### src/rtl/sipo_pkg.sv
// Shared constants and types for the serial-to-parallel deserialiser.
package sipo_pkg;

    localparam int unsigned DEFAULT_WIDTH = 8;

    typedef enum logic [0:0] {
        SIPO_LSB_FIRST = 1'b0,
        SIPO_MSB_FIRST = 1'b1
    } sipo_order_e;

endpackage

### src/rtl/sipo_deser_if.sv
// Serial input / parallel output bundle for sipo_deser; the slave modport is the deserialiser side.
interface sipo_deser_if
    import sipo_pkg::*;
#(
    parameter int unsigned WIDTH = DEFAULT_WIDTH
);
    localparam int unsigned CNT_W = $clog2(WIDTH + 1);

    logic             serial_in;
    logic             serial_valid;
    logic [WIDTH-1:0] parallel_out;
    logic             out_valid;
    logic             out_ready;
    logic [CNT_W-1:0] bit_count;
    logic             overrun;

    modport master (
        output serial_in,
        output serial_valid,
        output out_ready,
        input  parallel_out,
        input  out_valid,
        input  bit_count,
        input  overrun
    );

    modport slave (
        input  serial_in,
        input  serial_valid,
        input  out_ready,
        output parallel_out,
        output out_valid,
        output bit_count,
        output overrun
    );

endinterface

### src/rtl/sipo_out_buf.sv
// One-entry valid/ready holding register; reports a load that arrives while the entry is
// occupied and not being drained.
module sipo_out_buf #(
    parameter int unsigned WIDTH = 8
) (
    input  logic             clk,
    input  logic             rst,
    input  logic             flush_i,
    input  logic             load_i,
    input  logic [WIDTH-1:0] load_data_i,
    input  logic             out_ready_i,
    output logic [WIDTH-1:0] parallel_out_o,
    output logic             out_valid_o,
    output logic             full_drop_o
);

    logic [WIDTH-1:0] data_q, data_d;
    logic             valid_q, valid_d;
    logic             free;

    always_comb begin
        // Pass-through: a word leaving on this edge frees the slot for the incoming one.
        free        = !valid_q || out_ready_i;
        full_drop_o = load_i && !free;
        data_d      = data_q;
        valid_d     = valid_q;
        if (load_i && free) begin
            data_d  = load_data_i;
            valid_d = 1'b1;
        end else if (valid_q && out_ready_i) begin
            valid_d = 1'b0;
        end
    end

    always_ff @(posedge clk or posedge rst) begin
        if (rst) begin
            data_q  <= '0;
            valid_q <= 1'b0;
        end else if (flush_i) begin
            data_q  <= '0;
            valid_q <= 1'b0;
        end else begin
            data_q  <= data_d;
            valid_q <= valid_d;
        end
    end

    assign parallel_out_o = data_q;
    assign out_valid_o    = valid_q;

endmodule

### src/rtl/sipo_deser.sv
// Serial-to-parallel deserialiser: shift register, bit counter and sticky overrun flag in front
// of a one-word output holding register.
module sipo_deser
    import sipo_pkg::*;
#(
    parameter int unsigned WIDTH     = DEFAULT_WIDTH,
    parameter bit          MSB_FIRST = 1'b1
) (
    input logic        clk,
    input logic        rst,
    input logic        flush,
    sipo_deser_if.slave bus
);

    localparam int unsigned CNT_W = $clog2(WIDTH + 1);

    logic [WIDTH-1:0] shift_q, shift_d;
    logic [WIDTH-1:0] word;
    logic [CNT_W-1:0] count_q, count_d;
    logic             ovr_q, ovr_d;
    logic             complete;
    logic             full_drop;

    always_comb begin
        // The word including the incoming bit, used both as next shift state and on completion.
        if (MSB_FIRST) begin
            word = {shift_q[WIDTH-2:0], bus.serial_in};
        end else begin
            word = {bus.serial_in, shift_q[WIDTH-1:1]};
        end
        complete = bus.serial_valid && (count_q == CNT_W'(WIDTH - 1));
        shift_d  = shift_q;
        count_d  = count_q;
        if (bus.serial_valid) begin
            shift_d = word;
            count_d = complete ? '0 : count_q + 1'b1;
        end
        ovr_d = ovr_q | full_drop;
    end

    always_ff @(posedge clk or posedge rst) begin
        if (rst) begin
            shift_q <= '0;
            count_q <= '0;
            ovr_q   <= 1'b0;
        end else if (flush) begin
            shift_q <= '0;
            count_q <= '0;
            ovr_q   <= 1'b0;
        end else begin
            shift_q <= shift_d;
            count_q <= count_d;
            ovr_q   <= ovr_d;
        end
    end

    sipo_out_buf #(
        .WIDTH (WIDTH)
    ) u_out_buf (
        .clk            (clk),
        .rst            (rst),
        .flush_i        (flush),
        .load_i         (complete),
        .load_data_i    (word),
        .out_ready_i    (bus.out_ready),
        .parallel_out_o (bus.parallel_out),
        .out_valid_o    (bus.out_valid),
        .full_drop_o    (full_drop)
    );

    assign bus.bit_count = count_q;
    assign bus.overrun   = ovr_q;

endmodule

### src/flat_wrapper.sv
// flat-port wrapper written by rule: the top's interface ports become plain ports
module sipo_deser_flat import sipo_pkg::*;
#(
    parameter int unsigned WIDTH     = DEFAULT_WIDTH,
    parameter bit          MSB_FIRST = 1'b1
)
  (clk, rst, flush, bus_serial_in, bus_serial_valid, bus_out_ready, bus_parallel_out, bus_out_valid, bus_bit_count, bus_overrun);
  sipo_deser_if #(.WIDTH(WIDTH)) bus_i ();
  input logic clk;
  input logic rst;
  input logic flush;
  input wire logic [$bits(bus_i.serial_in)-1:0] bus_serial_in;
  input wire logic [$bits(bus_i.serial_valid)-1:0] bus_serial_valid;
  input wire logic [$bits(bus_i.out_ready)-1:0] bus_out_ready;
  output wire logic [$bits(bus_i.parallel_out)-1:0] bus_parallel_out;
  output wire logic [$bits(bus_i.out_valid)-1:0] bus_out_valid;
  output wire logic [$bits(bus_i.bit_count)-1:0] bus_bit_count;
  output wire logic [$bits(bus_i.overrun)-1:0] bus_overrun;
  assign bus_i.serial_in = bus_serial_in;
  assign bus_i.serial_valid = bus_serial_valid;
  assign bus_i.out_ready = bus_out_ready;
  assign bus_parallel_out = bus_i.parallel_out;
  assign bus_out_valid = bus_i.out_valid;
  assign bus_bit_count = bus_i.bit_count;
  assign bus_overrun = bus_i.overrun;
  sipo_deser #(.WIDTH(WIDTH), .MSB_FIRST(MSB_FIRST)) u_core (.clk(clk), .rst(rst), .flush(flush), .bus(bus_i));
endmodule
### config.mk
export PLATFORM = ihp-sg13g2
export DESIGN_NAME = sipo_deser_flat
export DESIGN_NICKNAME = d
export VERILOG_FILES = /design/src/rtl/sipo_pkg.sv /design/src/rtl/sipo_deser_if.sv /design/src/rtl/sipo_out_buf.sv /design/src/rtl/sipo_deser.sv /design/src/flat_wrapper.sv
export SDC_FILE = /design/constraint.sdc
export NUM_CORES = 1
export LEC_CHECK = 0
export ABC_CLOCK_PERIOD_IN_PS = 2600
export BUFFER_PORTS_ARGS = -buffer_cell sg13g2_buf_4
export CAP_MARGIN = 5
export CELL_PAD_IN_SITES_DETAIL_PLACEMENT = 1
export CELL_PAD_IN_SITES_GLOBAL_PLACEMENT = 2
export CORE_ASPECT_RATIO = 1.25
export CORE_MARGIN = 20
export CORE_UTILIZATION = 35
export CTS_CLUSTER_DIAMETER = 120
export DETAILED_ROUTE_END_ITERATION = 16
export PLACE_DENSITY = 0.83
export SLEW_MARGIN = 5
export SYNTH_ARGS = -nofsm -noshare
export SYNTH_HDL_FRONTEND = slang
export SYNTH_SLANG_ARGS = --single-unit
### constraint.sdc
create_clock -name clk -period 2.6 [get_ports clk]
set_clock_uncertainty 0.1 [all_clocks]
set_input_delay 0.39 -clock clk [delete_from_list [all_inputs] [get_ports clk]]
set_output_delay 0.39 -clock clk [all_outputs]
set_load 0.02 [all_outputs]
### ihp-sg13g2_excerpts/config.mk
# Excerpt of ihp-sg13g2/config.mk
# The design's config.mk overrides what is set with ?=.
export DONT_USE_CELLS += \
sg13g2_lgcp_1 \
sg13g2_sighold \
sg13g2_slgcp_1 \
sg13g2_dfrbp_2
export MIN_ROUTING_LAYER    ?= Metal2
export MAX_ROUTING_LAYER    ?= Metal5
### ihp-sg13g2_excerpts/tech.lef
# Excerpt of ihp-sg13g2/lef/sg13g2_tech.lef
LAYER Metal2
  TYPE ROUTING ;
  DIRECTION VERTICAL ;
  PITCH 0.48 ;
  WIDTH 0.20 ;
END Metal2
LAYER Metal3
  TYPE ROUTING ;
  DIRECTION HORIZONTAL ;
  PITCH 0.42 ;
  WIDTH 0.20 ;
END Metal3
LAYER Metal4
  TYPE ROUTING ;
  DIRECTION VERTICAL ;
  PITCH 0.48 ;
  WIDTH 0.20 ;
END Metal4
LAYER Metal5
  TYPE ROUTING ;
  DIRECTION HORIZONTAL ;
  PITCH 0.42 ;
  WIDTH 0.20 ;
END Metal5
# Excerpt of ihp-sg13g2/lef/sg13g2_stdcell.lef
SITE CoreSite
  CLASS CORE ;
  SIZE 0.48 BY 3.78 ;
END CoreSite
### ihp-sg13g2_excerpts/setRC.tcl
# Excerpt of ihp-sg13g2/setRC.tcl
# kohm/um and pF/um, for estimates until the routed wires are extracted.
set_layer_rc -layer Metal2 -resistance 2.53519E-03 -capacitance 1.69121E-04
set_layer_rc -layer Metal3 -resistance 1.54329E-03 -capacitance 1.82832E-04
set_layer_rc -layer Metal4 -resistance 6.31424E-04 -capacitance 1.66454E-04
set_layer_rc -layer Metal5 -resistance 6.84051E-04 -capacitance 8.57431E-05
set_wire_rc -signal -resistance 2.07259E-03 -capacitance 1.73072E-04
set_wire_rc -clock -resistance 2.48603E-03 -capacitance 1.44812E-04
### ihp-sg13g2_excerpts/cells.lib
/* Parts of the Liberty data used for synthesis and timing (excerpt, values as in the source).
   Cells: for some kinds of gate, the type with the most instances after synthesis (run 1). It also
   covers part of the worst setup path after synthesis (run 1). Some of that path's arcs have their
   delay table, in full. Of an arc's conditions, only those that set its delay on the path are kept.
   Further tables are examples, with their first few index points only. Other cells, attributes and
   tables are omitted. */
/* ihp-sg13g2/lib/sg13g2_stdcell_typ_1p20V_25C.lib */
library (sg13g2_stdcell_typ_1p20V_25C) {
  delay_model : table_lookup;
  capacitive_load_unit (1,pf);
  leakage_power_unit : "1pW";
  time_unit : "1ns";
  voltage_unit : "1V";
  nom_temperature : 25;
  nom_voltage : 1.2;
  operating_conditions (sg13g2_stdcell_typ_1p20V_25C) {
    process : 1;
    temperature : 25;
    voltage : 1.2;
  }
  power_lut_template (POWER_7x7ds1) {
    variable_1 : input_transition_time;
    variable_2 : total_output_net_capacitance;
  }
  lu_table_template (TIMING_DELAY_7x7ds1) {
    variable_1 : input_net_transition;
    variable_2 : total_output_net_capacitance;
  }
  power_lut_template (passive_POWER_7x1ds1) {
    variable_1 : input_transition_time;
  }
  cell (sg13g2_a21oi_1) {
    area : 9.072;
    cell_leakage_power : 114.477;
    pin (Y) {
      direction : "output";
      function : "!((A1*A2)+B1)";
    }
    pin (A1) {
      direction : "input";
      capacitance : 0.00301392;
      rise_capacitance : 0.00298592;
      fall_capacitance : 0.00304192;
    }
    pin (A2) {
      direction : "input";
      capacitance : 0.00304949;
      rise_capacitance : 0.00309582;
      fall_capacitance : 0.00300316;
    }
    pin (B1) {
      direction : "input";
      capacitance : 0.00287829;
      rise_capacitance : 0.0029488;
      fall_capacitance : 0.00280779;
    }
  }
  cell (sg13g2_buf_8) {
    area : 23.5872;
    pin (X) {
      direction : "output";
      function : "A";
      timing () {
        related_pin : "A";
        timing_sense : positive_unate;
        timing_type : combinational;
        cell_rise (TIMING_DELAY_7x7ds1) {
          index_1 ("0.0186, 0.0966, 0.174, 0.3294, 0.6408, 1.263, 2.5074");
          index_2 ("0.001, 0.1872, 0.312, 0.5184, 0.864, 1.44, 2.4");
          values ( \
            "0.0558704, 0.128711, 0.172578, 0.244419, 0.365035, 0.565099, 0.898737", \
            "0.0936785, 0.167695, 0.211413, 0.283443, 0.403843, 0.604508, 0.938082", \
            "0.118276, 0.194256, 0.23788, 0.309986, 0.430223, 0.630608, 0.964049", \
            "0.153844, 0.234287, 0.277558, 0.348997, 0.468887, 0.668695, 1.00243", \
            "0.202884, 0.292883, 0.335451, 0.406911, 0.526009, 0.725633, 1.05896", \
            "0.269509, 0.377137, 0.419155, 0.489546, 0.608051, 0.806617, 1.13888", \
            "0.359444, 0.487487, 0.536873, 0.606497, 0.725066, 0.923544, 1.25452" \
          );
        }
      }
    }
    pin (A) {
      direction : "input";
      capacitance : 0.00856578;
      rise_capacitance : 0.00870885;
      fall_capacitance : 0.00842272;
    }
  }
  cell (sg13g2_dfrbpq_1) {
    area : 48.9888;
    cell_leakage_power : 510.516;
    pin (Q) {
      direction : "output";
      function : "IQ";
    }
    pin (CLK) {
      direction : "input";
      capacitance : 0.00276968;
      rise_capacitance : 0.00296935;
      fall_capacitance : 0.00253673;
      internal_power () {
        rise_power (passive_POWER_7x1ds1) {
          index_1 ("0.0186, 0.0966");
          values ( \
            "0.0110468, 0.0106605" \
          );
        }
      }
    }
    pin (D) {
      direction : "input";
      capacitance : 0.00141962;
      rise_capacitance : 0.00140953;
      fall_capacitance : 0.00142972;
    }
    pin (RESET_B) {
      direction : "input";
      capacitance : 0.00508666;
      rise_capacitance : 0.00509659;
      fall_capacitance : 0.00507838;
    }
    ff (IQ,IQN) {
      clear : "RESET_B'";
      clocked_on : "CLK";
      next_state : "D";
    }
  }
  cell (sg13g2_mux2_1) {
    area : 18.144;
    cell_leakage_power : 246.339;
    pin (X) {
      direction : "output";
      function : "(!S*A0)+(S*A1)";
      timing () {
        related_pin : "S";
        timing_sense : negative_unate;
        timing_type : combinational;
        when : "(A0 * !A1)";
        cell_fall (TIMING_DELAY_7x7ds1) {
          index_1 ("0.0186, 0.0966, 0.174, 0.3294, 0.6408, 1.263, 2.5074");
          index_2 ("0.001, 0.0234, 0.039, 0.0648, 0.108, 0.18, 0.3");
          values ( \
            "0.138607, 0.204684, 0.240811, 0.299048, 0.395457, 0.555442, 0.821987", \
            "0.171992, 0.237997, 0.274246, 0.332492, 0.428918, 0.58914, 0.855724", \
            "0.193266, 0.259153, 0.295551, 0.353757, 0.450214, 0.610351, 0.876965", \
            "0.223782, 0.289763, 0.326061, 0.384371, 0.480781, 0.640974, 0.90745", \
            "0.268417, 0.334422, 0.370815, 0.429111, 0.525507, 0.685743, 0.952196", \
            "0.330238, 0.396961, 0.433315, 0.491585, 0.588106, 0.748273, 1.01484", \
            "0.412935, 0.481315, 0.517845, 0.576458, 0.672935, 0.833431, 1.0999" \
          );
        }
      }
    }
    pin (A0) {
      direction : "input";
      capacitance : 0.00278055;
      rise_capacitance : 0.00282301;
      fall_capacitance : 0.00273808;
    }
    pin (A1) {
      direction : "input";
      capacitance : 0.00288461;
      rise_capacitance : 0.0029269;
      fall_capacitance : 0.00284232;
    }
    pin (S) {
      direction : "input";
      capacitance : 0.00505031;
      rise_capacitance : 0.00509659;
      fall_capacitance : 0.00500403;
    }
  }
  cell (sg13g2_nand2_1) {
    area : 7.2576;
    cell_leakage_power : 81.2456;
    pin (Y) {
      direction : "output";
      function : "!(A*B)";
    }
    pin (A) {
      direction : "input";
      capacitance : 0.00288593;
      rise_capacitance : 0.00292764;
      fall_capacitance : 0.00284422;
    }
    pin (B) {
      direction : "input";
      capacitance : 0.00297812;
      rise_capacitance : 0.00309603;
      fall_capacitance : 0.0028602;
    }
  }
  cell (sg13g2_nand3_1) {
    area : 9.072;
    pin (Y) {
      direction : "output";
      function : "!(A*B*C)";
      timing () {
        related_pin : "C";
        timing_sense : negative_unate;
        timing_type : combinational;
        cell_fall (TIMING_DELAY_7x7ds1) {
          index_1 ("0.0186, 0.0966, 0.174, 0.3294, 0.6408, 1.263, 2.5074");
          index_2 ("0.001, 0.0234, 0.039, 0.0648, 0.108, 0.18, 0.3");
          values ( \
            "0.0571511, 0.192513, 0.285443, 0.439264, 0.696317, 1.12471, 1.839", \
            "0.0828929, 0.223763, 0.317191, 0.471129, 0.728545, 1.15743, 1.87152", \
            "0.099889, 0.250183, 0.344842, 0.499122, 0.756678, 1.18554, 1.8998", \
            "0.123249, 0.295429, 0.395541, 0.55316, 0.811579, 1.24064, 1.95658", \
            "0.153729, 0.37037, 0.482429, 0.65214, 0.919915, 1.35218, 2.06685", \
            "0.191117, 0.4857, 0.621321, 0.817591, 1.11162, 1.56554, 2.29138", \
            "0.248953, 0.650458, 0.832689, 1.07665, 1.42319, 1.93123, 2.70611" \
          );
        }
      }
    }
    pin (A) {
      direction : "input";
      capacitance : 0.00287977;
      rise_capacitance : 0.00291574;
      fall_capacitance : 0.0028438;
    }
    pin (B) {
      direction : "input";
      capacitance : 0.00300949;
      rise_capacitance : 0.00311491;
      fall_capacitance : 0.00290407;
    }
    pin (C) {
      direction : "input";
      capacitance : 0.00297917;
      rise_capacitance : 0.00310025;
      fall_capacitance : 0.00285809;
    }
  }
  cell (sg13g2_nor2b_1) {
    area : 9.072;
    cell_leakage_power : 130.258;
    pin (Y) {
      direction : "output";
      function : "!(A+!B_N)";
      internal_power () {
        related_pin : "B_N";
        rise_power (POWER_7x7ds1) {
          index_1 ("0.0186, 0.0966");
          index_2 ("0.001, 0.0234");
          values ( \
            "0.00436584, 0.0045332", \
            "0.00426615, 0.00448037" \
          );
        }
      }
    }
    pin (A) {
      direction : "input";
      capacitance : 0.00292348;
      rise_capacitance : 0.00299738;
      fall_capacitance : 0.00284958;
    }
    pin (B_N) {
      direction : "input";
      capacitance : 0.00226593;
      rise_capacitance : 0.00229613;
      fall_capacitance : 0.00223574;
    }
  }
}
Word level (Yosys, flattened, before mapping)
Index checks and enable logic that the tools add are counted.

operators by class
  multiplexer cells = 11
  eq/ne operators = 1
  reductions and logical operators = 10
  bitwise gates (word level) = 1
  $add $sub $neg = 1

operators with widths
  cell                 number
  $mux 8               2
  $mux 7               2
  $mux 4               3
  $add 4x1->4 const B  1
  $eq 4x3->1 const B   1
  $logic_and 1x1->1    4
  $mux 1               4
  $reduce_bool 2->1    2
  $reduce_bool 3->1    1
  $logic_not 1->1      2
  $logic_or 1x1->1     1
  $or 1x1->1           1

word-level totals
  input port bits = 6
  output and inout port bits = 14
  register bits after elaboration = 21
  word-level logic and storage cells = 29

Depth between registers and ports, before layout
Gate-level depths: netlist (run 1).

  depth after elaboration = 6
  mapped depth = 4
  depth with buffers taken out = 3

By module
Synthesis (run 1) repeated with hierarchy kept, for this count alone.

second synthesis, totals
  cells, all modules = 93
  area total of the unflattened synthesis = 1743.6 um^2

by module, submodules not included
  module        instances  seq. area each (um^2)  cells each  area each (um^2)
  sipo_deser    1          587.9                  51          919.9
  sipo_out_buf  1          440.9                  42          823.7

Worst setup path before layout (run 1)
Ideal clock, no wire load.

  path kind = in2reg
  start point = input port bus_serial_valid
  end point = register u_core.u_out_buf.data_q[0] (netlist: u_core.u_out_buf.parallel_out_o[0])
  buffers on the path = 1
  library setup time = 0.122 ns
  data arrival time = 1.163 ns
  required time = 2.378 ns
  stages = 4
  path slack = 1.215 ns
  cells stage by stage = buf_8 > nand3_1 > nor4_2 > mux2_1

on the way
  longest elaborated chain between the ends = 3

ends and longest elaborated chain
  element                      RTL line            source
  start, declared              flat_wrapper.sv:13  input wire logic [$bits(bus_i.serial_valid)-1:0] bus_serial_valid;
  $logic_and 1x1->1            sipo_deser.sv:31    complete = bus.serial_valid && (count_q == CNT_W'(WIDTH - 1));
  $logic_and 1x1->1            sipo_out_buf.sv:27  if (load_i && free) begin
  $reduce_bool 2->1 (no line)  n/a
  end signal, assigned         sipo_out_buf.sv:43  data_q <= data_d;
  end, declared                sipo_out_buf.sv:17  logic [WIDTH-1:0] data_q, data_d;

No other way between the ends.
A chain may end at the register's enable or synchronous reset.

Final worst setup path (run 1)
Ends and elaborated chain as after synthesis.

Cells and area after synthesis (run 1), for the excerpt's cell types
instances and area
  cell             number  area of all instances (um^2)
  dfrbpq_1         21      1028.8
  nor2b_1          17      154.2
  a21oi_1          9       81.6
  mux2_1           8       145.2
  nand2_1          8       58.1
  nand3_1          2       18.1
  buf_8            1       23.6
  other types (9)  25      232.2
  total            91      1741.8

Slew, load and delay along the worst setup path after synthesis (run 1)
Ideal clock, no wire load.

start of the path
  path kind = in2reg
  arrival at the input port = 0.3900 ns

arc by arc
  cell     arc     edges         input slew (ns)  fanout  load capacitance (pF)  cell delay (ns)
  buf_8    A to X  rise to rise  0.0000           9       0.0224                 0.0552
  nand3_1  C to Y  rise to fall  0.0238           2       0.0107                 0.1177
  nor4_2   C to Y  fall to rise  0.1279           8       0.0408                 0.3655
  mux2_1   S to X  rise to fall  0.3972           1       0.0014                 0.2348

end of the path
  data arrival time = 1.1632 ns
  required time = 2.3779 ns
  path slack = 1.2147 ns

==> results of run 1 <==
[metrics by stage]
step                      setup WS, ns  cells  utilization [%]
after floorplan                  1.215     91                -
after global placement           1.096    114            42.71
after detailed placement         1.061    114            42.71
after CTS                        1.265    122            44.58
after global routing             1.209    122            44.58
final                            1.279    122            44.58
[report_power, final]
part / internal [uW] / switching [uW] / total (uW)
Clock: 74.3 / 73.3 / 148
Sequential: 441 / 3.00 / 444
Combinational: 13.7 / 16.1 / 29.8
[flip-flops by register name, summed over array words and instances (netlist names)]
register and count:
u_core.bus.overrun 1, u_core.bus.bit_count 4, u_core.shift_q 7, u_core.u_out_buf.out_valid_o 1, u_core.u_out_buf.parallel_out_o 8
[worst paths after layout]
kind | endpoint | depth (start not counted)
worst max-delay path | u_core.u_out_buf.parallel_out_o[0]$_DFFE_PP0P_ | 4
worst min-delay path | u_core.bus.overrun$_DFF_PP0_ | 2
worst max register to register | u_core.u_out_buf.parallel_out_o[0]$_DFFE_PP0P_ | 3
worst min register to register | u_core.bus.overrun$_DFF_PP0_ | 2
max in group asynchronous | u_core.shift_q[6]$_DFFE_PP0P_ | 4
min in group asynchronous | u_core.shift_q[0]$_DFFE_PP0P_ | 2
[worst reg2reg max path, stage by stage (launching register included)]
cell and delay (ns):
dfrbpq_1 0.23, nand3_1 0.15, nor4_2 0.44, mux2_1 0.26
[layout make-up]
class / instances / area (sq um)
Timing Repair Buffer: 28 / 341.1
Sequential cell: 21 / 1029
Multi-Input combinational cell: 61 / 638.7
Fill cell: 330 / 2635
Clock buffer: 5 / 72.58
Clock inverter: 3 / 16.33
Inverter: 4 / 21.77
[logic make-up (layout without fill, tap and decap cells)]
| kind of cell | Yosys count | count (layout) | synth area share [%] |
|---|---|---|---|
| multiplexers | 8 | 8 | 8.333 |
| XOR/XNOR | 3 | 3 | 2.500 |
| AND/OR/NAND/NOR | 41 | 41 | 21.15 |
| AO/OA/AOI/OAI | 9 | 9 | 4.687 |
| flip-flops | 21 | 21 | 59.06 |
| buffers and inverters | 9 | 40 | 4.271 |
[synthesized netlist by cell type (all sizes together)]
master,n
and4,1
dfrbpq,21
xnor2,2
nor2,4
nor2b,17
nor3,1
nand3,2
mux2,8
nand2b,7
xor2,1
a21oi,9
nand2,8
buf,5
nor4,1
inv,4
[metal layers]
metal   part of all wire, %  wire length (um)  vias to the layer above  GRT usage, %
Metal1                    -                 -                      375             -
Metal2                   56              1663                      325         10.59
Metal3                   44              1302                        0         5.601
Metal4                    0                 0                        0             0
Metal5                    0                 0                        -             0
==> results.sh, run 1 <==
export IMPL_syn_mean_instance_area_sq_um=19.14
export IMPL_layout_drive_gt1_share_pct=20.49
export IMPL_clk_latency_ns=0.19
export IMPL_ys_top_cells_by_area="dfrbpq_1 (59%), nor2b_1 (8.9%), mux2_1 (8.3%)"
export IMPL_syn_nets=97
export IMPL_fin_crit_sh_pct=50.82
export IMPL_crit_slowest_cell="nor4_2"
export IMPL_relSlewSlack_pct=80.57
export IMPL_hp_class="register to register"
export IMPL_numCtsBuffers=5
export IMPL_post_dp_cell_area_sq_um=2030
export IMPL_fin_nets=127
export IMPL_cts_resized=0
export IMPL_ys_warnings_count=1
export IMPL_grt_pass1_wl_um=4989
export IMPL_portBuffers=19
export IMPL_wl_per_cell_um=24.31
export IMPL_postRouteAntennaNets=0
export IMPL_taps=0
export IMPL_num_rows=20
export IMPL_timing_rr_start="u_core.bus.bit_count[0]$_DFFE_PP0P_"
export IMPL_ios=20
export IMPL_synth_top_area_cell="dfrbpq_1"
export IMPL_cp_max_fo=8
export IMPL_setup_tns_ns=0
export IMPL_period_needed_ns=1.321
export IMPL_synthCells=91
export IMPL_arrival_ns=1.30
export IMPL_antenna_found_initial=0
export IMPL_dieArea_sq_um=12250
export IMPL_worstSetupStartpoint="bus_serial_valid"
export IMPL_core_area_sq_um=4754
export IMPL_max_freq_mhz=756.9
export IMPL_cts_hold_buf=0
export IMPL_place_gp_congestion=0.4694
export IMPL_firstDrtPassIters=2
export IMPL_grt_pass1_vias=786
export IMPL_layout_commonest_cell="buf_4"
export IMPL_hold_start="u_core.bus.overrun$_DFF_PP0_"
export IMPL_wl_um=2966
export IMPL_synth_top_area_share_pct=59.06
export IMPL_cp_required_ns=2.57
export IMPL_via_per_inst=5.738
export IMPL_netlist_area_sq_um=1742
export IMPL_area_growth_syn_to_layout_pct=21.67
export IMPL_endpoint_kind="register"
export IMPL_grt_max_degree=9
export IMPL_rsz0062_at_grt="no"
export IMPL_htreeDepth=2
export IMPL_final_design_area_no_fill_sq_um=2119
export IMPL_grt_overflow_total=0
export IMPL_crit_family="simple AND/OR/NAND/NOR gates"
export IMPL_die_w_um=103.1
export IMPL_max_slew_worst_pin_slew_ns=0.4871
export IMPL_die_h_um=118.9
export IMPL_cts_tree="done"
export IMPL_slowest_delay_ns=0.44
export IMPL_drc=0
export IMPL_cts_path_max_buffers=2
export IMPL_cp_start_kind="primary input"
export IMPL_power_per_cell_area_nw_per_um2=293.5
export IMPL_path_cells="buf_4, nand3_1, nor4_2, mux2_1"
export IMPL_diodes=0
export IMPL_synth_seq_cells=21
export IMPL_finalHoldViolations=0
export IMPL_drv_fanout=0
export IMPL_dp_hpwl_um=2340
export IMPL_synth_cell_types=16
export IMPL_final_cell_mix="buf_4 (24), dfrbpq_1 (21), nor2b_1 (17), a21oi_1 (9), buf_1 (9)"
export IMPL_grt_usage_pct=3.870
export IMPL_cts_clk_slew_worst_paths_ns=0.04
export IMPL_first_iter_violations=13
export IMPL_cp_num_buf_inv=1
export IMPL_rrSetupSlack_ns=1.30
export IMPL_status="finished clean"
export IMPL_drv_cap=0
export IMPL_holdWs_ns=0.1999
export IMPL_ys_seq_area_share_pct=59.06
export IMPL_p_leak_uw=0.1643
export IMPL_slew_violations=0
export IMPL_setup_viol=0
export IMPL_post_cts_setup_buffer_count=0
export IMPL_initial_core_util_pct=36.64
export IMPL_max_vdd_ir_drop_mv=1.711
export IMPL_critPathKind="primary input to register"
export IMPL_cts_root_buf="buf_4"
export IMPL_vias=700
export IMPL_p_total_uw=621.9
export IMPL_cts_sinks=21
Note: power is estimated with default switching activity, not from simulation.
==> run 2, diff against run 1 <==
ABC_AREA = 1   (was default)
ABC_CLOCK_PERIOD_IN_PS = 1300   (was 2600)
PLACE_DENSITY = 0.84   (was 0.83)
clock period = 1.3 ns   (was 2.6 ns; I/O delays follow)
==> run 2 against run 1 <==
- first-iteration DRC count grew 54%
- utilization fell by 1.5 points
- setup slack got worse by 1.1 ns
- register-to-register slack got worse by 1.1 ns
- cell count increased by 6.6%
- synthesized cell count is 11% higher
==> results.sh, run 2 <==
export IMPL_status="finished clean"
export IMPL_cts_sinks=21
export IMPL_grt_pass1_vias=775
export IMPL_dieArea_sq_um=12520
export IMPL_critPathKind="register to register"
export IMPL_whs_path_depth=3
export IMPL_final_cell_mix="buf_4 (24), dfrbpq_1 (21), inv_1 (14), nand2_1 (11), nor2_1 (10)"
export IMPL_layout_setup_ws_ns=0.2261
export IMPL_numCtsBuffers=5
export IMPL_clkPwrFrac_pct=23.1
export IMPL_synth_seq_cells=21
export IMPL_p_leak_uw=0.1698
export IMPL_ys_seq_area_share_pct=57.16
export IMPL_drv_fanout=0
export IMPL_cp_required_ns=1.27
export IMPL_max_slew_worst_pin_slew_ns=0.2694
export IMPL_setup_viol=0
export IMPL_largest_reg_flops=8
export IMPL_initial_core_util_pct=37.29
export IMPL_slew_violations=0
export IMPL_post_dp_cell_area_sq_um=1989
export IMPL_p_comb_share_pct=5.4
export IMPL_htreeDepth=2
export IMPL_reg2reg_depth=5
export IMPL_grt_pass1_wl_um=5090
export IMPL_path_cells="inv_1, nor2_1, nand3_1, nand3_1, nand2_1"
export IMPL_dp_hpwl_um=2451
export IMPL_vias=687
export IMPL_clk_latency_ns=0.19
export IMPL_endpoint_kind="register"
export IMPL_pre_cts_slack_ns=0.2238
export IMPL_fin_nets=135
export IMPL_yosysMostFrequentCell="dfrbpq_1"
export IMPL_cp_max_fo=8
export IMPL_grt_overflow_total=0
export IMPL_switchingPower_uw=183.3
export IMPL_final_design_area_no_fill_sq_um=2077
export IMPL_max_vdd_ir_drop_mv=5.820
export IMPL_drv_cap=0
export IMPL_synth_top_area_cell="dfrbpq_1"
export IMPL_antenna_found_initial=0
export IMPL_max_freq_mhz=931.2
export IMPL_cts_root_buf="buf_4"
export IMPL_first_iter_violations=20
export IMPL_period_needed_ns=1.074
export IMPL_core_area_sq_um=4826
export IMPL_wl_um=3050
export IMPL_fin_crit_sh_pct=82.61
export IMPL_rsz0062_at_grt="no"
export IMPL_crit_slowest_cell="nand3_1"
export IMPL_hp_class="primary input to register"
export IMPL_path_depth=5
export IMPL_grt_max_degree=9
export IMPL_ys_top_cells_by_count="dfrbpq_1 (21), inv_1 (11), nand2_1 (11), nor2_1 (10), nand3_1 (9)"
export IMPL_synth_cell_types=19
export IMPL_synthCells=101
export IMPL_p_seq_share_pct=71.5
export IMPL_cts_clk_slew_worst_paths_ns=0.04
export IMPL_n_fill_cell=348
export IMPL_layout_commonest_cell="buf_4"
export IMPL_synth_ff_type="dfrbpq_1"
export IMPL_power_per_cell_area_nw_per_um2=603.6
export IMPL_crit_family="simple AND/OR/NAND/NOR gates"
export IMPL_num_rows=20
export IMPL_firstDrtPassIters=4
export IMPL_die_w_um=104.1
export IMPL_diodes=0
export IMPL_layout_cells_non_filler=130
export IMPL_path_common_cell="nand3_1"
export IMPL_intPower_uw=1071
export IMPL_wl_per_cell_um=23.46
export IMPL_multi_input_area_sq_um=558.8
export IMPL_ios=20
export IMPL_cp_start_kind="register"
export IMPL_synth_top_area_share_pct=57.16
export IMPL_taps=0
export IMPL_regArea_sq_um=1029
export IMPL_netlist_area_sq_um=1800
export IMPL_syn_mean_instance_area_sq_um=17.82
export IMPL_via_per_inst=5.285
export IMPL_cts_path_max_buffers=2
export IMPL_ys_warnings_count=1
export IMPL_cts_tree="done"
export IMPL_grt_usage_pct=3.879
export IMPL_place_gp_congestion=0.4794
export IMPL_place_inst=122
export IMPL_relSlewSlack_pct=89.26
export IMPL_setup_tns_ns=0
export IMPL_rrSetupSlack_ns=0.23
export IMPL_area_growth_syn_to_layout_pct=15.42
export IMPL_syn_nets=107
export IMPL_sw_frac_of_total_pct=14.62
export IMPL_drc=0
export IMPL_cp_num_buf_inv=1
export IMPL_portBuffers=19
export IMPL_layout_drive_gt1_share_pct=21.54
export IMPL_die_h_um=120.2
export IMPL_ys_top_cells_by_area="dfrbpq_1 (57%), nand4_1 (4.8%), nand3_1 (4.5%)"
export IMPL_postRouteAntennaNets=0
export IMPL_slowest_delay_ns=0.30
export IMPL_arrival_ns=1.04
export IMPL_cts_resized=0
export IMPL_post_cts_setup_buffer_count=0
export IMPL_cts_hold_buf=0
export IMPL_finalHoldViolations=0
## run 2: layout make-up
type                    count  share of cell area (%)
flip-flops and latches     21                   49.52
clock buffers               5                   3.493
repair buffers             27                   16.07
inverters                  12                   3.231
clock inverters             3                  0.7860
multi-input cells          62                   26.90
## run 2: cell families (layout without fill, tap and decap cells)
kind of cell | count (synthesis) | count (layout) | synth area share [%]
buffers and inverters | 18 | 47 | 11.79
AOI/OAI and AO/OA | 10 | 10 | 5.040
muxes | 1 | 1 | 1.109
and+or+nand+nor | 51 | 51 | 24.90
DFF | 21 | 21 | 57.16
## run 2: per-layer routing
layer	wire length, um	global-route usage (%)	vias to the layer above
Metal1	-	-	406
Metal2	1945	11.36	279
Metal3	1093	5.071	2
Metal4	11	0	0
Metal5	0	0	-
## run 2: worst paths after layout
| kind | startpoint | endpoint |
|---|---|---|
| worst max-delay path | u_core.bus.bit_count[2]$_DFFE_PP0P_ | u_core.u_out_buf.parallel_out_o[1]$_DFFE_PP0P_ |
| worst min-delay path | bus_serial_valid | u_core.bus.bit_count[0]$_DFFE_PP0P_ |
| worst max register to register | u_core.bus.bit_count[2]$_DFFE_PP0P_ | u_core.u_out_buf.parallel_out_o[1]$_DFFE_PP0P_ |
| worst min register to register | u_core.u_out_buf.parallel_out_o[6]$_DFFE_PP0P_ | u_core.u_out_buf.parallel_out_o[6]$_DFFE_PP0P_ |
| max in group asynchronous | rst | u_core.u_out_buf.parallel_out_o[0]$_DFFE_PP0P_ |
| min in group asynchronous | rst | u_core.bus.bit_count[0]$_DFFE_PP0P_ |
## run 2: power by group through the flow
| stage | Clock, uW | Sequential [uW] | Combinational [uW] |
|---|---|---|---|
| after detailed placement | 0 | 908 | 68.4 |
| final | 290 | 897 | 67.4 |
| after global placement | 0 | 907 | 66.3 |
| after floorplan | 0 | 909 | 47.1 |
| after CTS | 301 | 897 | 69.1 |
| after global routing | 330 | 897 | 75.9 |
## run 2: worst register-to-register path, stage by stage (launching register included)
cell and delay, ns:
dfrbpq_1 0.20, inv_1 0.06, nor2_1 0.16, nand3_1 0.30, nand3_1 0.09, nand2_1 0.06
## run 2: metrics by stage
stage	total power [uW]	utilization, %	hold WS, ns
finish	1254	43.05	0.1001
global placement	973.1	41.20	0.1866
detailed placement	976.2	41.20	0.1932
CTS	1267	43.05	0.09339
floorplan	956.2	-	0.1795
global route	1303	43.05	0.1055
==> run 3, diff against run 2 <==
ABC_AREA = 0   (was 1)
ABC_CLOCK_PERIOD_IN_PS = 900   (was 1300)
CORE_UTILIZATION = 33   (was 35)
PLACE_DENSITY = 0.82   (was 0.84)
clock period = 0.9 ns   (was 1.3 ns; I/O delays follow)
==> run 3 against run 2 <==
- the run now ends with setup timing unresolved
- critical path type unchanged
- sequential share of layout area down 3.4 points
- first-iteration DRC count up 110%
- setup slack worse by 0.30 ns
- critical endpoint unchanged
- combinational power up 48%
==> results.sh, run 3 (same netlist as run 1, synthesis figures left out) <==
export IMPL_cp_num_buf_inv=1
export IMPL_pre_cts_slack_ns=-0.1091
export IMPL_cts_clk_slew_worst_paths_ns=0.04
export IMPL_antenna_found_initial=0
export IMPL_critPathKind="register to register"
export IMPL_grt_pass1_wl_um=5169
export IMPL_setup_viol=8
export IMPL_place_gp_congestion=0.4745
export IMPL_violations="setup timing"
export IMPL_p_seq_share_pct=70.9
export IMPL_drv_fanout=0
export IMPL_fin_util_pct=45.70
export IMPL_rr_endpoint="u_core.u_out_buf.parallel_out_o[1]$_DFFE_PP0P_"
export IMPL_hp_class="primary input to register"
export IMPL_power_per_cell_area_nw_per_um2=807.2
export IMPL_drc=0
export IMPL_rrSetupSlack_ns=-0.07
export IMPL_finalHoldViolations=0
export IMPL_slowest_delay_ns=0.19
export IMPL_firstDrtPassIters=4
export IMPL_reg2reg_depth=4
export IMPL_rsz0062_at_grt="yes"
export IMPL_layout_drive_gt1_share_pct=22.39
export IMPL_numCtsBuffers=5
export IMPL_cts_sinks=21
export IMPL_final_cell_mix="buf_4 (24), dfrbpq_1 (19), nor2b_1 (17), buf_1 (17), a21oi_1 (9)"
export IMPL_via_per_inst=5.373
export IMPL_max_slew_worst_pin_slew_ns=0.1714
export IMPL_core_area_sq_um=4899
export IMPL_grt_max_degree=9
export IMPL_ios=20
export IMPL_postRouteAntennaNets=0
export IMPL_p_total_uw=1807
export IMPL_cts_tree="done"
export IMPL_hold_path_end="u_core.shift_q[0]$_DFFE_PP0P_"
export IMPL_taps=0
export IMPL_initial_core_util_pct=35.56
export IMPL_p_comb_share_pct=5.5
export IMPL_wl_per_cell_um=22.90
export IMPL_first_iter_violations=43
export IMPL_max_vdd_ir_drop_mv=6.013
export IMPL_wl_um=3068
export IMPL_endpoint_kind="register"
export IMPL_largest_reg_flops=8
export IMPL_num_rows=20
export IMPL_slew_violations=0
export IMPL_arrival_ns=0.95
export IMPL_crit_slowest_cell="dfrbpq_2"
export IMPL_diodes=0
export IMPL_relSlewSlack_pct=93.16
export IMPL_layout_commonest_cell="buf_4"
export IMPL_grt_pass1_vias=820
export IMPL_status="finished, violations left"
export IMPL_holdWs_ns=0.01515
export IMPL_hold_start="bus_serial_in"
export IMPL_cts_path_max_buffers=2
export IMPL_fin_nets=139
export IMPL_n_fill_cell=338
export IMPL_grt_overflow_total=0
export IMPL_max_freq_mhz=1026
export IMPL_intPower_uw=1539
export IMPL_cp_start_kind="register"
export IMPL_area_growth_syn_to_layout_pct=28.54
export IMPL_path_cells="nand3_1, nor4_2, buf_8, mux2_1"
export IMPL_grt_usage_pct=3.860
export IMPL_drv_cap=0
export IMPL_layout_setup_ws_ns=-0.07482
export IMPL_cp_max_fo=8
export IMPL_switchingPower_uw=268.0
export IMPL_clkPwrFrac_pct=23.6
export IMPL_dieArea_sq_um=12730
export IMPL_p_leak_uw=0.1673
export IMPL_vias=720
export IMPL_cp_required_ns=0.87
export IMPL_sw_frac_of_total_pct=14.83
export IMPL_crit_family="simple AND/OR/NAND/NOR gates"
export IMPL_die_w_um=105.0
export IMPL_die_h_um=121.2
export IMPL_htreeDepth=2
export IMPL_timing_rr_start="u_core.bus.bit_count[0]$_DFFE_PP0P_"
export IMPL_whs_path_depth=3
export IMPL_fin_crit_sh_pct=108.3
export IMPL_dp_hpwl_um=2351
export IMPL_period_needed_ns=0.9748
export IMPL_portBuffers=19
export IMPL_clk_latency_ns=0.19
export IMPL_cts_root_buf="buf_4"
run 3: timing repair:
item / in CTS / in global routing
pin swaps: 2 / 2
hold buffers: 1 / 0
gates resized for setup: 0 / 0
hold endpoints to repair: 2 / 0
endpoints found under the setup margin: 8 / 12
setup buffers: 1 / 2
run 3: worst max-delay path by stage:
stage,start,endpoint,slack [ns],cells after the start
6_report,u_core.bus.bit_count[0]$_DFFE_PP0P_,u_core.u_out_buf.parallel_out_o[1]$_DFFE_PP0P_,-0.07,4
5_1_grt,u_core.bus.bit_count[0]$_DFFE_PP0P_,u_core.u_out_buf.parallel_out_o[1]$_DFFE_PP0P_,-0.12,4
4_1_cts,u_core.bus.bit_count[0]$_DFFE_PP0P_,u_core.u_out_buf.parallel_out_o[1]$_DFFE_PP0P_,-0.08,4
3_5_place_dp,bus_serial_valid,u_core.shift_q[2]$_DFFE_PP0P_,-0.11,6
3_3_place_gp,bus_serial_valid,u_core.shift_q[3]$_DFFE_PP0P_,-0.09,6
2_1_floorplan,u_core.bus.bit_count[0]$_DFFE_PP0P_,u_core.u_out_buf.parallel_out_o[0]$_DFFE_PP0P_,-0.28,3
run 3: worst min-delay path, stage by stage:
cell	delay, ns
buf_4	0.06
nand2_1	0.03
a21oi_1	0.05
run 3: layer usage:
| metal | wire [um] | share of wire (%) | track usage (%) |
|---|---|---|---|
| Metal3 | 1211 | 39 | 5.216 |
| Metal5 | 0 | 0 | 0 |
| Metal4 | 13 | 0.42 | 0 |
| Metal2 | 1843 | 60 | 11.07 |
run 3: through the flow:
stage	instances	TNS, ns	cell area (sq um)
floorplan	91	-2.258	1745
global placement	124	-1.011	2126
detailed placement	124	-1.235	2126
CTS	134	-0.5819	2239
global route	134	-0.9353	2239
finish	134	-0.5468	2239
run 3: layout make-up:
cell class / count / area, sq um / area share, %
clock inverter: 3 / 16.33 / 0.7293
multi-input combinational: 61 / 638.7 / 28.53
inverter: 4 / 21.77 / 0.9724
sequential: 21 / 1032 / 46.11
clock buffer: 5 / 72.58 / 3.241
timing repair buffer: 40 / 457.2 / 20.42
run 3: power by group through the flow:
stage / registers (uW) / logic, uW / clock network (uW)
final: 1280 / 99.7 / 426
after global routing: 1280 / 112 / 481
after CTS: 1280 / 102 / 440
after detailed placement: 1300 / 98.3 / 0
after global placement: 1300 / 95.8 / 0
after floorplan: 1300 / 47.2 / 0
